**src/rtl/bus_cycle_control.sv**
```systemverilog
// Bus cycle sequencer: per-class wait states, DSACK sized to port width, external-ready
// handshake for slot/Ethernet devices, timeout/unmapped BERR and the sticky vector_fetched flag.
module bus_cycle_control #(
  parameter int WAIT_ROM      = 3,
  parameter int WAIT_WORD     = 1,
  parameter int WAIT_BYTE     = 4,
  parameter int WAIT_LONG     = 0,
  parameter int TIMEOUT       = 255,
  parameter int VECTOR_CYCLES = 4,
  parameter int DEV_W         = 4,
  parameter int PW_W          = 2
) (
  input  logic             clock,
  input  logic             reset_n,
  input  logic             as,
  input  logic             function_normal,
  input  logic [DEV_W-1:0] device_selected,
  input  logic [PW_W-1:0]  port_width,
  input  logic             ext_ack,
  output logic [1:0]       dsack,
  output logic             berr,
  output logic             device_strobe,
  output logic             vector_fetched
);

  localparam logic [DEV_W-1:0] DEVICE_NULL       = 4'd0;
  localparam logic [DEV_W-1:0] DEVICE_ROM        = 4'd1;
  localparam logic [DEV_W-1:0] DEVICE_RAM        = 4'd2;
  localparam logic [DEV_W-1:0] DEVICE_REGISTER8  = 4'd3;
  localparam logic [DEV_W-1:0] DEVICE_REGISTER32 = 4'd4;
  localparam logic [DEV_W-1:0] DEVICE_QUART      = 4'd5;
  localparam logic [DEV_W-1:0] DEVICE_SLOT0      = 4'd6;
  localparam logic [DEV_W-1:0] DEVICE_SLOT1      = 4'd7;
  localparam logic [DEV_W-1:0] DEVICE_SLOT2      = 4'd8;
  localparam logic [DEV_W-1:0] DEVICE_SLOT3      = 4'd9;
  localparam logic [DEV_W-1:0] DEVICE_ETH        = 4'd10;

  localparam logic [PW_W-1:0] PORT_WIDTH_NULL = 2'b00;
  localparam logic [PW_W-1:0] PORT_WIDTH_BYTE = 2'b01;
  localparam logic [PW_W-1:0] PORT_WIDTH_WORD = 2'b10;
  localparam logic [PW_W-1:0] PORT_WIDTH_LONG = 2'b11;

  localparam logic [7:0] TO_LAST  = 8'(TIMEOUT - 1);
  localparam logic [2:0] VEC_DONE = 3'(VECTOR_CYCLES);

  typedef enum logic [1:0] {
    ST_IDLE = 2'b00,
    ST_WAIT = 2'b01,
    ST_ACK  = 2'b10,
    ST_BERR = 2'b11
  } state_t;

  state_t      state_r, state_s;
  logic [3:0]  wait_cnt_r, wait_cnt_s;
  logic [7:0]  to_cnt_r, to_cnt_s;
  logic [2:0]  vec_cnt_r, vec_cnt_s;
  logic        vf_r, vf_s;
  logic [1:0]  dsack_r, dsack_s;
  logic        berr_r, berr_s;
  logic        strobe_r, strobe_s;
  logic        ext_dev_s;
  logic        ack_ready_s;

  // ROM (including boot-mapped ROM) has its own wait class regardless of port width
  function automatic logic [3:0] wait_load(input logic [DEV_W-1:0] dev,
                                           input logic [PW_W-1:0] pw);
    logic [3:0] w;
    if (dev == DEVICE_ROM) begin
      w = 4'(WAIT_ROM);
    end else begin
      case (pw)
        PORT_WIDTH_BYTE: w = 4'(WAIT_BYTE);
        PORT_WIDTH_WORD: w = 4'(WAIT_WORD);
        PORT_WIDTH_LONG: w = 4'(WAIT_LONG);
        default:         w = 4'd0;
      endcase
    end
    return w;
  endfunction

  function automatic logic [1:0] dsack_encode(input logic [PW_W-1:0] pw);
    logic [1:0] d;
    case (pw)
      PORT_WIDTH_BYTE: d = 2'b01;
      PORT_WIDTH_WORD: d = 2'b10;
      PORT_WIDTH_LONG: d = 2'b11;
      default:         d = 2'b00;
    endcase
    return d;
  endfunction

  // Completion qualifier: wait states spent, external ready for slot/Ethernet, mapped port
  always_comb begin
    ext_dev_s = 1'b0;
    case (device_selected)
      DEVICE_SLOT0, DEVICE_SLOT1, DEVICE_SLOT2, DEVICE_SLOT3, DEVICE_ETH: ext_dev_s = 1'b1;
      default: ext_dev_s = 1'b0;
    endcase
    ack_ready_s = (wait_cnt_r == 4'd0) && (!ext_dev_s || ext_ack) &&
                  (port_width != PORT_WIDTH_NULL);
  end

  // Next-state and next-output logic; outputs are registered from these values
  always_comb begin
    state_s    = state_r;
    wait_cnt_s = wait_cnt_r;
    to_cnt_s   = to_cnt_r;
    vec_cnt_s  = vec_cnt_r;
    vf_s       = vf_r;
    dsack_s    = 2'b00;
    berr_s     = 1'b0;
    strobe_s   = 1'b0;
    case (state_r)
      ST_IDLE: begin
        if (as && function_normal) begin
          state_s    = ST_WAIT;
          wait_cnt_s = wait_load(device_selected, port_width);
          to_cnt_s   = 8'd0;
          strobe_s   = 1'b1;
        end else begin
          state_s = ST_IDLE;
        end
      end
      ST_WAIT: begin
        wait_cnt_s = (wait_cnt_r == 4'd0) ? 4'd0 : (wait_cnt_r - 4'd1);
        to_cnt_s   = to_cnt_r + 8'd1;
        if (!as) begin
          state_s = ST_IDLE;
        end else if (ack_ready_s) begin
          // ACK has priority over a timeout falling due on the same edge
          state_s  = ST_ACK;
          dsack_s  = dsack_encode(port_width);
          strobe_s = 1'b1;
        end else if (to_cnt_r == TO_LAST) begin
          state_s = ST_BERR;
          berr_s  = 1'b1;
        end else begin
          state_s  = ST_WAIT;
          strobe_s = 1'b1;
        end
      end
      ST_ACK: begin
        if (!as) begin
          state_s = ST_IDLE;
          if (!vf_r) begin
            vec_cnt_s = vec_cnt_r + 3'd1;
            vf_s      = (vec_cnt_s == VEC_DONE);
          end else begin
            vec_cnt_s = vec_cnt_r;
          end
        end else begin
          state_s  = ST_ACK;
          dsack_s  = dsack_r;
          strobe_s = 1'b1;
        end
      end
      ST_BERR: begin
        if (!as) begin
          state_s = ST_IDLE;
        end else begin
          state_s = ST_BERR;
          berr_s  = 1'b1;
        end
      end
      default: begin
        state_s = ST_IDLE;
      end
    endcase
  end

  // State, counters and registered outputs
  always_ff @(posedge clock or negedge reset_n) begin
    if (!reset_n) begin
      state_r    <= ST_IDLE;
      wait_cnt_r <= 4'd0;
      to_cnt_r   <= 8'd0;
      vec_cnt_r  <= 3'd0;
      vf_r       <= 1'b0;
      dsack_r    <= 2'b00;
      berr_r     <= 1'b0;
      strobe_r   <= 1'b0;
    end else begin
      state_r    <= state_s;
      wait_cnt_r <= wait_cnt_s;
      to_cnt_r   <= to_cnt_s;
      vec_cnt_r  <= vec_cnt_s;
      vf_r       <= vf_s;
      dsack_r    <= dsack_s;
      berr_r     <= berr_s;
      strobe_r   <= strobe_s;
    end
  end

  assign dsack          = dsack_r;
  assign berr           = berr_r;
  assign device_strobe  = strobe_r;
  assign vector_fetched = vf_r;

endmodule

```
**config.mk**
```make
export PLATFORM = ihp-sg13g2
export DESIGN_NAME = bus_cycle_control
export DESIGN_NICKNAME = d
export VERILOG_FILES = /design/src/rtl/bus_cycle_control.sv
export SDC_FILE = /design/constraint.sdc
export NUM_CORES = 1
export LEC_CHECK = 0
export BUFFER_PORTS_ARGS = -buffer_cell sg13g2_buf_4
export CORE_MARGIN = 20
export CORE_UTILIZATION = 30
export DETAILED_ROUTE_END_ITERATION = 10
export REMOVE_ABC_BUFFERS = 1
export SYNTH_ARGS = -nofsm -noshare
export SYNTH_HDL_FRONTEND = slang
export SYNTH_SLANG_ARGS = --single-unit
```
**constraint.sdc**
```tcl
create_clock -name clock -period 1.15 [get_ports clock]
set_input_delay 0.115 -clock clock [delete_from_list [all_inputs] [get_ports clock]]
set_output_delay 0.115 -clock clock [all_outputs]
set_load 0.01 [all_outputs]
```
**After elaboration in Yosys (flattened, before gate mapping)**

Cells that the tools add are included.

- Register bits: 22
- Output and inout bits: 5
- Word-level logic and storage cells: 73

- $add $sub $neg: 3
- Equal/unequal tests: 16
- Muxes and demuxes: 31
- Bitwise operators: 2
- Reductions and logical operators: 13

Operators with widths:

| cell | number |
|---|---|
| 2-bit two-way mux | 8 |
| 8-bit case mux with 2 select lines | 1 |
| 4-bit equality test (second input constant) | 3 |
| 1-bit two-way mux | 11 |
| 8-bit by 1-bit adder with 8-bit output (second input constant) | 1 |
| 2-bit equality test (second input constant) | 4 |
| 4-bit by 3-bit equality test with 1-bit output (second input constant) | 2 |
| 8-bit equality test (second input constant) | 1 |
| 4-bit two-way mux | 2 |
| 8-bit two-way mux | 1 |
| 2-bit case mux with 4 select lines | 1 |
| 4-bit case mux with 2 select lines | 1 |
| 2-bit case mux with 3 select lines | 1 |
| 3-bit case mux with 2 select lines | 1 |
| 5-bit OR reduction | 1 |
| 2-bit by 1-bit equality test with 1-bit output (second input constant) | 2 |
| 4-bit by 1-bit equality test with 1-bit output (second input constant) | 1 |
| 4-bit logical NOT | 1 |
| 2-bit inequality test (second input constant) | 2 |
| 2-bit case mux with 2 select lines | 1 |
| 2-bit AND reduction | 2 |
| 2-bit nonzero test | 2 |
| 4-bit by 1-bit subtractor with 4-bit output (second input constant) | 1 |
| 3-bit by 1-bit adder with 3-bit output (second input constant) | 1 |
| other kinds (10) | 13 |

**Logic depth before layout (Yosys ltp)**

Gate-level depths: netlist (run 1).

- Depth in word-level cells: 10
- Mapped depth: 5
- Depth with buffers taken out: 4

**Worst setup path after synthesis (run 1)**

No wires, ideal clock.

- Path type: register to register
- Start point: register wait_cnt_r[0]
- End point: register dsack_r[0] (netlist: dsack[0])
- Setup time: 129 ps
- Arrival time: 749 ps
- Path slack: 272 ps
- Cell stages (with the launch flop): 5
- Path buffers: 0
- Cells stage by stage: dfrbpq_1 -> or2_1 -> nor4_2 -> nand4_1 -> o21ai_1

- Cells in the longest elaborated chain, start to end: 6

RTL lines:

| element | RTL line | RTL |
|---|---|---|
| start, declared | 54 | `logic [3:0] wait_cnt_r, wait_cnt_s;` |
| start signal, assigned | 184 | `wait_cnt_r <= wait_cnt_s;` |
| 4-bit logical NOT | 99 | `ack_ready_s = (wait_cnt_r == 4'd0) && (!ext_dev_s \|\| ext_ack) &&` |
| 1-bit logical AND (2 in series) | 99 |  |
| 2-bit two-way mux | 129 | `end else if (ack_ready_s) begin` |
| 2-bit two-way mux | 127 | `if (!as) begin` |
| 2-bit case mux with 2 select lines | 113 | `case (state_r)` |
| end signal, assigned | 188 | `dsack_r <= dsack_s;` |
| end, declared | 58 | `logic [1:0] dsack_r, dsack_s;` |

Every way passes these cells.
A chain may end at the register's enable or synchronous reset.

**Worst setup path in the final report (run 1)**

- Start point: register state_r[0]
- End point: register to_cnt_r[4]

- Cells in the longest elaborated chain, start to end: 3
- Elaborated cells between the ends (all ways): 6

RTL lines:

| element | RTL line | RTL |
|---|---|---|
| start, declared | 53 | `state_t state_r, state_s;` |
| start signal, assigned | 183 | `state_r <= state_s;` |
| 2-bit by 1-bit equality test with 1-bit output / 2-bit logical NOT (equally long branches) | 113 |  |
| 2-bit nonzero test (no source line) / 2-bit inequality test (equally long branches) | -- |  |
| 2-bit AND reduction (no source line) | -- |  |
| end signal, assigned | 185 | `to_cnt_r <= to_cnt_s;` |
| end, declared | 55 | `logic [7:0] to_cnt_r, to_cnt_s;` |

Parallel ways exist; a longest one is shown, timed or not.

==> results of run 1 <==
==> cell usage after synthesis <==
cell      instances
a21o_1            9
a21oi_1           7
a221oi_1          1
a22oi_1           3
and2_1            6
and3_1            2
and4_1            2
buf_1             2
buf_2             2
buf_4             2
dfrbpq_1         22
inv_1             5
mux2_1            1
mux2_2            1
nand2_1           5
nand2b_1          3
nand3_1           8
nand4_1           4
nor2_1           10
nor2b_1           6
nor3_1            6
nor4_1            1
nor4_2            1
o21ai_1          16
or2_1             3
or2_2             1
or3_1             1
xnor2_1           3
xor2_1            2
==> per-layer routing <==
layer   vias up  GRT usage  wire [um]
Metal1      546          -          -
Metal2      479    0.09137       2206
Metal3       16    0.05424       1629
Metal4        0          0         46
Metal5        -          0          0
==> logic make-up after synthesis <==
logic type / Yosys count / share of synthesized area
compound gates: 36 / 0.1681
simple gates: 59 / 0.2515
mux: 2 / 0.01731
flops: 22 / 0.4897
xor+xnor: 5 / 0.03298
buf+inv: 11 / 0.04040
==> state kept, by name, indices dropped and copies added, names as in the netlist <==
register        count
state_r             2
to_cnt_r            8
dsack               2
vec_cnt_r           3
device_strobe       1
vector_fetched      1
wait_cnt_r          4
berr                1
==> worst max path at each step <==
stage                  start       endpoint  slack (ns)  cells after the start
2_1_floorplan     state_r[0]  wait_cnt_r[0]        0.12                      4
3_3_place_gp   wait_cnt_r[0]       dsack[1]        0.18                      4
3_5_place_dp   wait_cnt_r[0]       dsack[1]        0.14                      4
4_1_cts           state_r[0]    to_cnt_r[4]        0.14                      4
5_1_grt        wait_cnt_r[0]       dsack[0]        0.02                      4
6_report          state_r[0]    to_cnt_r[4]        0.13                      4
==> worst register-to-register path, stage delays in order, from the launching register on <==
cell and delay, ns:
dfrbpq_1 0.23, nor2b_1 0.23, buf_1 0.20, a21o_1 0.14
a21o_1 0.10
==> report_power, final <==
| group | total (mW) | internal, mW | switching (mW) |
|---|---|---|---|
| registers | 1.32 | 1.22 | 0.0956 |
| logic | 0.376 | 0.181 | 0.196 |
| clock network | 0.337 | 0.165 | 0.172 |
| total | 2.03 | 1.57 | 0.463 |
==> cell type report <==
class / count / area [um2] / area share
multi-input combinational: 102 / 1034 / 0.4113
sequential: 22 / 1078 / 0.4286
timing repair buffer: 25 / 292.1 / 0.1162
inverter: 5 / 27.22 / 0.01082
clock buffer: 5 / 72.58 / 0.02886
clock inverter: 2 / 10.89 / 0.004329
==> stage by stage <==
stage	area [um2]	worst slack (ns)	hold WS [ns]
2_1_floorplan	2139	0.1187	0.2021
3_3_place_gp	2431	0.1797	0.2734
3_5_place_dp	2431	0.1395	0.2816
4_1_cts	2515	0.1354	0.09930
5_1_grt	2515	0.01970	0.1018
6_report	2515	0.1335	0.1067
==> layout by cell type (no fill, tap or decap), types with 3 or more instances in the layout <==
cell,n
buf_4,20
o21ai_1,16
buf_1,9
a21o_1,9
or2_1,3
dfrbpq_1,22
nand2b_1,3
nand2_1,5
a21oi_1,7
inv_1,7
nor2_1,10
nor3_1,6
xnor2_1,3
nand3_1,8
nand4_1,4
a22oi_1,3
nor2b_1,6
and2_1,6
==> impl_results.md, run 1 <==
* Least-Margin Pin Slew at between 0.2 and 0.3 ns
* Clock transition at path regs at approximately 0.050 ns
* Starting Density at 0.3245
* Bufs and invs on worst path at 1
* Post-CTS Setup Bufs at 0
* Initial antenna violation count at 0
* FF-to-FF setup slack at 0.13 ns
* Htree depth at 2
* Final Max Tran Viols at 0
* DRC at 0
* CTS sink cnt at 22
* Fin. Hold Viols at 0
* Layout area overhead at 14.26%
* CTS tree: built
* Final HPWL DP at 3.048 mm
* Seq cells post-synth at 22
* DIE AREA at ~0.016 mm2
* First-pass GRT wire length at between 6 and 7 mm
* Pin count of the biggest net entering global routing at 9
* Placer Congestion at between 0.4 and 0.5
* Final TNS setup at 0 ns
* Max VDD drop at ~3600 uV
* Fin nets at roughly 170
* Share of the synthesized area in the top cell type at 0.4897
* Synth top area cells: dfrbpq_1 (49%), o21ai_1 (6.6%), a21o_1 (5.2%)
* Vias at ~1000
* Die W at 125.7 um
* Post-Route WL at 3.881 mm
* Setup Viol. Count Final at 0
* Fmax at 983.7 MHz
* Hold path depth at 3
* Slowest-stage cell, CP: dfrbpq_1
* Pwr Total at 2.031 mW
* Placed Instances at ~150
* PD cells at 807.7 mW/mm2
* Via-to-Cell Ratio at 6.466
* Fraction of final layout cells sized beyond drive strength 1 at 0.1491
* Worst skew pair latency at 0.19 ns
* Pleak at 274.5 nW
* Crit path required time at 1.23 ns
* Hold EP: dsack[0]
* Clock root cell: buf_4
* Vias in the first global route at slightly above 1000
* Cell Count, Final, Fillers Out at between 150 and 200
* Worst Hold Class: in -> reg
* Syn Inst Count at 135
* Min-delay src: port_width[0]
* Unrepaired setup endpoints after global routing: false
* Filler cell count at 449
* Critical Path End Type: register
* Crit path max fanout at 6
* Worst Path Arrival at around 1.1 ns
* Largest area contributor in the netlist: dfrbpq_1
* IO Pins at 16
* Library cells used by synthesis at 29
* Critical register-to-register path startpoint: state_r[0]
* DR WL/cell at roughly 24 um
* CTS Buf Count at 5
* Iteration-0 DRC Markers at 61
* Final period utilization at 0.8840
* Chip Height at 125.7 um
* # hold bufs at CTS at 0
* Max incr delay on CP at 0.23 ns
* Crit path max-delay family: compound AO/OA/AOI/OAI gates
* Drt pass-1 iters at 4
* Post-synthesis cell area at 0.002201 mm2
* Post-synthesis area per instance at ~16 um2
* Reg2reg path depth at 4
* Overall Global Routing Usage at 0.03525
* Row count at 21
* Maximum Capacitance Violations at 0
* CP most frequent cell: a21o_1
* Routed Antenna Nets at 0
* Port Buffer Count at 15
* GR Overflow Total at 0
* Diodes inserted at 0
* Status: finished, final reports clean
* Final core utilization at 0.3708
* Max-fanout violation count at 0
* Setup CP Type: reg -> reg
* Minimum clock period at 1.017 ns
* Core area at 0.006782 mm2
* Clock buffer depth at 2
* CP startpoint kind: register
* Post_cts resized at 0
* Worst-path cell chain: nor2b_1 > buf_1 > a21o_1 > a21o_1
* Clk_skew at 0.005801 ns
* Tap cells at 0
* Crit Reg-Reg Endpoint: to_cnt_r[4]
* Rel. slew slack at 0.8954
* Post-synthesis sequential area ratio at 0.4897
* Yosys warnings at 1
(Power assumes the default switching activity.)
==> inputs of run 2 (changes only) <==
SETUP_SLACK_MARGIN = 0.5   (was default)
==> run 2 against run 1 <==
Net effect:
- register-to-register slack gained 0.11 ns
- clock-buffer cell count unchanged
- sequential power about the same
- global-route usage rose by 0.43 points
- sequential cell count stayed put
- utilization is 6.3 points higher
- clock skew increased by 0.00068 ns
- critical path depth is 1 higher
- cell count up 21%
- largest cell class is now multi-input combinational cells
==> impl_results.md, run 2 (synthesis results as in run 1) <==
* Status: finished, final reports clean
* Worst Path Arrival at 0.97 ns (-0.12 ns)
* Max VDD drop at 4497 uV (+26%)
* Fmax at 1103 MHz (+12%)
* Top Registers: to_cnt_r x8, wait_cnt_r x4, vec_cnt_r x3
* Max FFs per register at 8 (unchanged)
* Core area at 0.006782 mm2 (unchanged)
* Least-Margin Pin Slew at 0.2344 ns (-0.02787 ns)
* Pin count of the biggest net entering global routing at 9 (unchanged)
* Seq pwr share at 0.579 (-0.070)
* Placer Congestion at 0.4720 (unchanged)
* Initial antenna violation count at 0 (unchanged)
* Crit path required time at 1.21 ns (-0.02 ns)
* Starting Density at 0.3245 (unchanged)
* Clk pwr share at 0.150 (-0.016)
* Filler cell count at 416 (-7.3%)
* DRC at 0 (unchanged)
* Final HPWL DP at 3.048 mm (unchanged)
* Layout area overhead at 33.80%
* Vias at 1195 (+15%)
* Rel. slew slack at 0.9065 (+0.01112)
* DR WL Metal4 at 84 um (+83%)
* Crit path max fanout at 3 (-3)
* DR WL/cell at 23.24 um (-3.6%)
* Setup CP Type: reg -> reg
* Overall Global Routing Usage at 0.03951 (+0.004261)
* Final Cell Area at 0.002945 mm2 (+17%)
* Commonest non-fill, non-tap cell in the layout: buf_1
* Row count at 21 (unchanged)
* CTS sink cnt at 22 (unchanged)
* Metal3 wire length at 1.803 mm (+11%)
* Worst skew pair latency at 0.20 ns (about the same)
* Pleak at 257.2 nW (-6.3%)
* GR Overflow Total at 0 (unchanged)
* Max-fanout violation count at 0 (unchanged)
* Vias in the first global route at 1132 (+10%)
* Cell Count, Final, Fillers Out at 195 (+21%)
* Maximum Capacitance Violations at 0 (unchanged)
* Combinational share of power at 0.272 (+0.087)
* IO Pins at 16 (unchanged)
* Clock buffer depth at 2 (unchanged)
* Final Max Tran Viols at 0 (unchanged)
* Fin nets at 206 (+20%)
* Clock transition at path regs at 0.05 ns (about the same)
* Final core utilization at 0.4342 (+0.06340)
* CTS tree: built
* Placed Instances at 154 (unchanged)
* Iteration-0 DRC Markers at 66 (+8.2%)
* Tap cells at 0 (unchanged)
* Minimum clock period at 0.9065 ns (-0.1101 ns)
* Fin. Hold Viols at 0 (unchanged)
* PD cells at 769.1 mW/mm2 (-4.8%)
* Most frequent cells in the layout: buf_1 (31), buf_4 (20), o21ai_1 (16)
* Fraction of final layout cells sized beyond drive strength 1 at 0.3179 (+0.1689)
* Wire length on Metal2 at 2.644 mm (+20%)
* Drt pass-1 iters at 4 (unchanged)
* DIE AREA at 0.01579 mm2 (unchanged)
* Port Buffer Count at 15 (unchanged)
* Htree depth at 2 (unchanged)
* Clk_skew at 0.006480 ns (+0.0006788 ns)
* Diodes inserted at 0 (unchanged)
* Internal power at 1.724 mW (+10%)
* First-pass GRT wire length at 6.976 mm (+13%)
* Critical Path End Type: register
* Final period utilization at 0.7882 (-0.09571)
* Top sig layer: Metal4
* Net Sw Frac at 0.2387 (+0.01065)
* FF-to-FF setup slack at 0.24 ns (+0.11 ns)
* Setup Viol. Count Final at 0 (unchanged)
* CTS Buf Count at 5 (unchanged)
* Unrepaired setup endpoints after global routing: true
* Chip Height at 125.7 um (unchanged)
* Worst Hold Class: in -> reg
* Routed Antenna Nets at 0 (unchanged)
* Final TNS setup at 0 ns (unchanged)
* CP startpoint kind: register
* Clock root cell: buf_4
* Switch Pwr at 0.5405 mW (+17%)
* Post-DP Area at 0.002431 mm2 (unchanged)
* Post-Route WL at 4.531 mm (+17%)
* Most flop-heavy register: to_cnt_r
* Die W at 125.7 um (unchanged)
* Via-to-Cell Ratio at 6.128 (-5.2%)
==> run 2: changes by cell type in the layout (fill, tap and decap cells not counted), sizes merged <==
| cell | delta |
|---|---|
| buf | +34 |
==> run 2: final cells by class <==
| type | count | area, um2 | share of cell area |
|---|---|---|---|
| Clock buffer | 5 | 72.58 | 0.02465 |
| Clock inverter | 2 | 10.89 | 0.003697 |
| Inverter | 5 | 39.92 | 0.01356 |
| Multi-Input combinational cell | 102 | 1103 | 0.3746 |
| Sequential cell | 22 | 1100 | 0.3734 |
| Timing Repair Buffer | 59 | 618.7 | 0.2101 |
==> run 2: metrics by stage <==
step / hold slack (ns) / setup WS [ns] / total power [mW]
finish: 0.1097 / 0.2435 / 2.265
global route: 0.1037 / 0.1666 / 2.365
CTS: 0.1036 / 0.2769 / 2.206
detailed placement: 0.2816 / 0.1395 / 1.704
global placement: 0.2734 / 0.1797 / 1.683
floorplan: 0.2021 / 0.1187 / 1.554
==> run 2: worst paths after layout <==
| check | startpoint | to | cells past startpoint |
|---|---|---|---|
| max reg2reg | wait_cnt_r[1] | wait_cnt_r[2] | 5 |
| min reg2reg | vec_cnt_r[1] | vec_cnt_r[1] | 1 |
| max in group asynchronous | reset_n | vec_cnt_r[1] | 2 |
| max | wait_cnt_r[1] | wait_cnt_r[2] | 5 |
| min | as | dsack[1] | 3 |
| min in group asynchronous | reset_n | dsack[0] | 1 |
==> run 2: critical path, stage by stage (launching register included) <==
cell,delay (ns)
dfrbpq_2,0.20
or2_1,0.13
buf_1,0.08
mux2_2,0.14
o21ai_1,0.14
o21ai_1,0.09
==> run 2: timing repair <==
action | in CTS | in global routing
pin swaps | 27 | 11
endpoints found under the setup margin | 22 | 24
resized for setup | 30 | 13
hold buffers | 0 | 0
setup buffers | 28 | 6
==> run 2: power groups by stage <==
stage	registers [mW]	logic (mW)	clock network, mW
floorplan	1.32	0.239	0
global placement	1.32	0.360	0
detailed placement	1.33	0.373	0
CTS	1.30	0.554	0.348
global route	1.32	0.664	0.382
finish	1.31	0.615	0.340
==> run 2: per-layer routing <==
layer	vias to the layer above	GRT usage
Metal5	-	0
Metal4	0	0
Metal3	27	0.05718
Metal2	556	0.1072
Metal1	612	-
==> inputs of run 3 (changes only) <==
ABC_AREA = 1   (was default)
clock period = 0.9 ns   (was 1.15 ns; I/O delays follow)
==> run 3 against run 2 <==
Net effect:
- first-iteration DRC count down 23%
- global-route usage shrank 0.38 points
- utilization increased by 0.23 points
- sequential cell count did not move
- worst setup slack worse by 0.21 ns
- final area is 1.7% lower
- hold slack got worse by 0.027 ns
- maximum frequency increased by 4.3%
- sequential share of layout area increased by 0.53 points
- critical path type unchanged
- non-clock buffer count decreased by 10
- register-to-register slack got worse by 0.21 ns
==> impl_results.md, run 3 <==
* Least-Margin Pin Slew at 0.1835 ns (-0.05084 ns)
* Placed Instances at 178 (+16%)
* CTS Buf Count at 5 (unchanged)
* Unrepaired setup endpoints after global routing: true
* Tap cells at 0 (unchanged)
* Crit Reg-Reg Endpoint: to_cnt_r[7]
* Pin count of the biggest net entering global routing at 9 (unchanged)
* Fin nets at 214 (+3.9%)
* IO Pins at 16 (unchanged)
* Maximum Capacitance Violations at 0 (unchanged)
* Filler cell count at 415 (-0.24%)
* Via-to-Cell Ratio at 5.325 (-13%)
* Max VDD drop at 4075 uV (-9.4%)
* Post-synthesis cell area at 0.002114 mm2 (-4.0%)
* Die W at 123.9 um (-1.4%)
* Reg2reg path depth at 6 (+1)
* Setup Viol. Count Final at 0 (unchanged)
* Seq cells post-synth at 22 (unchanged)
* Critical register-to-register path startpoint: state_r[0]
* Max FFs per register at 8 (unchanged)
* Htree depth at 2 (unchanged)
* Hold path depth at 3 (unchanged)
* DRC at 0 (unchanged)
* Post-synthesis area per instance at 14.19 um2 (-13%)
* Vias at 1081 (-9.5%)
* CTS tree: built
* Post-synth top cells: nand2_1 (39), dfrbpq_1 (22), inv_1 (18)
* Fraction of final layout cells sized beyond drive strength 1 at 0.3054 (-0.01253)
* Routed Antenna Nets at 0 (unchanged)
* Cell Count, Final, Fillers Out at 203 (+4.1%)
* Synth top area cells: dfrbpq_1 (51%), nand2_1 (13%), a21oi_1 (5.6%)
* DR WL/cell at 19.19 um (-17%)
* Commonest non-fill, non-tap cell in the layout: nand2_1
* Worst skew pair latency at 0.19 ns (about the same)
* Status: finished, final reports clean
* Share of the synthesized area in the top cell type at 0.5099 (+0.02017)
* Min-delay src: port_width[0]
* CTS sink cnt at 22 (unchanged)
* Chip Height at 123.9 um (-1.4%)
* Pwr Total at 3.290 mW (+45%)
* Yosys warnings at 1 (unchanged)
* Drt pass-1 iters at 4 (unchanged)
* Metal2 Usage GRT at 0.08651 (-0.02069)
* Starting Density at 0.3188 (-0.005676)
* Max-fanout violation count at 0 (unchanged)
* First-pass GRT wire length at 6.192 mm (-11%)
* Rel. slew slack at 0.9268 (+0.02028)
* # hold bufs at CTS at 0 (unchanged)
* Row count at 21 (unchanged)
* Hold EP: dsack[0]
* FF-to-FF setup slack at 0.03 ns (-0.21 ns)
* Pleak at 250.6 nW (-2.6%)
* PD cells at 1137 mW/mm2 (+48%)
* Final period utilization at 0.9659 (+0.1777)
* Crit path max fanout at 4 (+1)
* Clock root cell: buf_4
* Routing usage on Metal4 at 0 (unchanged)
* Final core utilization at 0.4365 (+0.002319)
* Post-Route WL at 3.896 mm (-14%)
* Critical Path End Type: register
* Port Buffer Count at 15 (unchanged)
* Crit path required time at 0.98 ns (-0.23 ns)
* GRT busiest layer: Metal2
* Top Registers: to_cnt_r x8, wait_cnt_r x4, vec_cnt_r x3
* Core area at 0.006630 mm2 (-2.2%)
* GR Overflow Total at 0 (unchanged)
* Final HPWL DP at 2.791 mm (-8.4%)
* Post-synthesis sequential area ratio at 0.5099 (+0.02017)
* Largest area contributor in the netlist: dfrbpq_1
* Fmax at 1150 MHz (+4.3%)
* Final Max Tran Viols at 0 (unchanged)
* Worst Path Arrival at 0.95 ns (-0.02 ns)
* Fin. Hold Viols at 0 (unchanged)
* DIE AREA at 0.01536 mm2 (-2.7%)
* Placer Congestion at 0.5046 (+6.9%)
* Most frequent cells in the layout: nand2_1 (33), buf_1 (25), inv_1 (17)
* Clk_skew at 0.003311 ns (-0.003169 ns)
* Diodes inserted at 0 (unchanged)
* Vias in the first global route at 1110 (-1.9%)
* Overall Global Routing Usage at 0.03567 (-0.003842)
* Setup CP Type: reg -> reg
* Clock transition at path regs at 0.04 ns (about the same)
* Most flop-heavy register: to_cnt_r
* Top FF cell, synth: dfrbpq_1
* Library cells used by synthesis at 20 (-31%)
* Syn Inst Count at 149 (+10%)
* Layout area overhead at 36.91%
* Minimum clock period at 0.8694 ns (-0.03713 ns)
* CP startpoint kind: register
* GRT Metal3 Usage at 0.05940 (+0.002226)
* Iteration-0 DRC Markers at 51 (-23%)
* Clock buffer depth at 2 (unchanged)
* Cell with the most instances after synthesis: nand2_1
* Worst Hold Class: in -> reg
* Initial antenna violation count at 0 (unchanged)
## run 3: changes by cell type in the layout (fill, tap and decap cells not counted), moves of 5 or more
| cell | change |
|---|---|
| buf_4 | -5 |
| nand2b_1 | +8 |
| buf_8 | +5 |
| nand2_2 | +6 |
| nand2_1 | +28 |
| nor2_2 | +5 |
| inv_1 | +11 |
| buf_1 | -6 |
| and2_1 | -5 |
| o21ai_1 | -6 |
| buf_2 | -5 |
| a21o_1 | -7 |
## run 3: worst max path at each step
stage	from	endpoint	slack, ns	cells past startpoint
2_1_floorplan	state_r[0]	wait_cnt_r[0]	-0.10	7
3_3_place_gp	wait_cnt_r[1]	device_strobe	0.007	7
3_5_place_dp	wait_cnt_r[1]	device_strobe	-0.006	7
4_1_cts	to_cnt_r[1]	to_cnt_r[7]	0.06	5
5_1_grt	state_r[0]	wait_cnt_r[2]	-0.03	7
6_report	state_r[0]	to_cnt_r[7]	0.03	6
## run 3: where the power goes
| part | internal, mW | switching [mW] | total [mW] |
|---|---|---|---|
| clock network | 0.211 | 0.212 | 0.424 |
| logic | 0.606 | 0.580 | 1.19 |
| registers | 1.60 | 0.0834 | 1.68 |
| total | 2.41 | 0.876 | 3.29 |
## run 3: routing by layer
| metal | wire (um) | vias to the layer above | part of all wire |
|---|---|---|---|
| Metal5 | 0 | - | 0 |
| Metal4 | 97 | 0 | 0.025 |
| Metal3 | 1663 | 18 | 0.43 |
| Metal2 | 2135 | 459 | 0.55 |
| Metal1 | - | 604 | - |
## run 3: timing repair
| item | 4_1_cts | 5_1_grt |
|---|---|---|
| resized for setup | 31 | 16 |
| pin swaps | 18 | 7 |
| setup endpoints to repair | 27 | 27 |
| setup buffers | 15 | 3 |
## run 3: cell families (layout without fill, tap and decap cells)
logic type,after synthesis,in the layout,synth area share
AO/OA/AOI/OAI,26,26,0.1150
AND/OR/NAND/NOR,77,77,0.2944
flip-flops,22,22,0.5099
buffers and inverters,21,75,0.06009
XOR/XNOR,3,3,0.02060
## run 3: layout make-up
cell class	count	area (um2)	share of cell area
clock buffers	5	72.58	0.02508
clock inverters	2	10.89	0.003762
inverters	19	114.3	0.03950
multi-input cells	106	979.8	0.3386
flip-flops and latches	22	1096	0.3787
repair buffers	49	620.5	0.2144
## run 3: worst max-delay path: stages, from the launching register on
cell and delay [ns]:
dfrbpq_2 0.20, inv_4 0.03, nor2_2 0.11, buf_8 0.11
nand3_1 0.14, nand2b_1 0.12, nand2_1 0.03
## run 3: metrics by stage
step           hold slack [ns]  setup WS [ns]   TNS [ns]  cell area (um2)
2_1_floorplan           0.1870        -0.1049    -0.3112             2092
5_1_grt                0.07590       -0.02797   -0.07330             2894
3_3_place_gp            0.2694       0.007039          0             2437
3_5_place_dp            0.2768      -0.006266  -0.006266             2437
6_report               0.08243        0.03065          0             2894
4_1_cts                0.07633        0.06208          0             2803
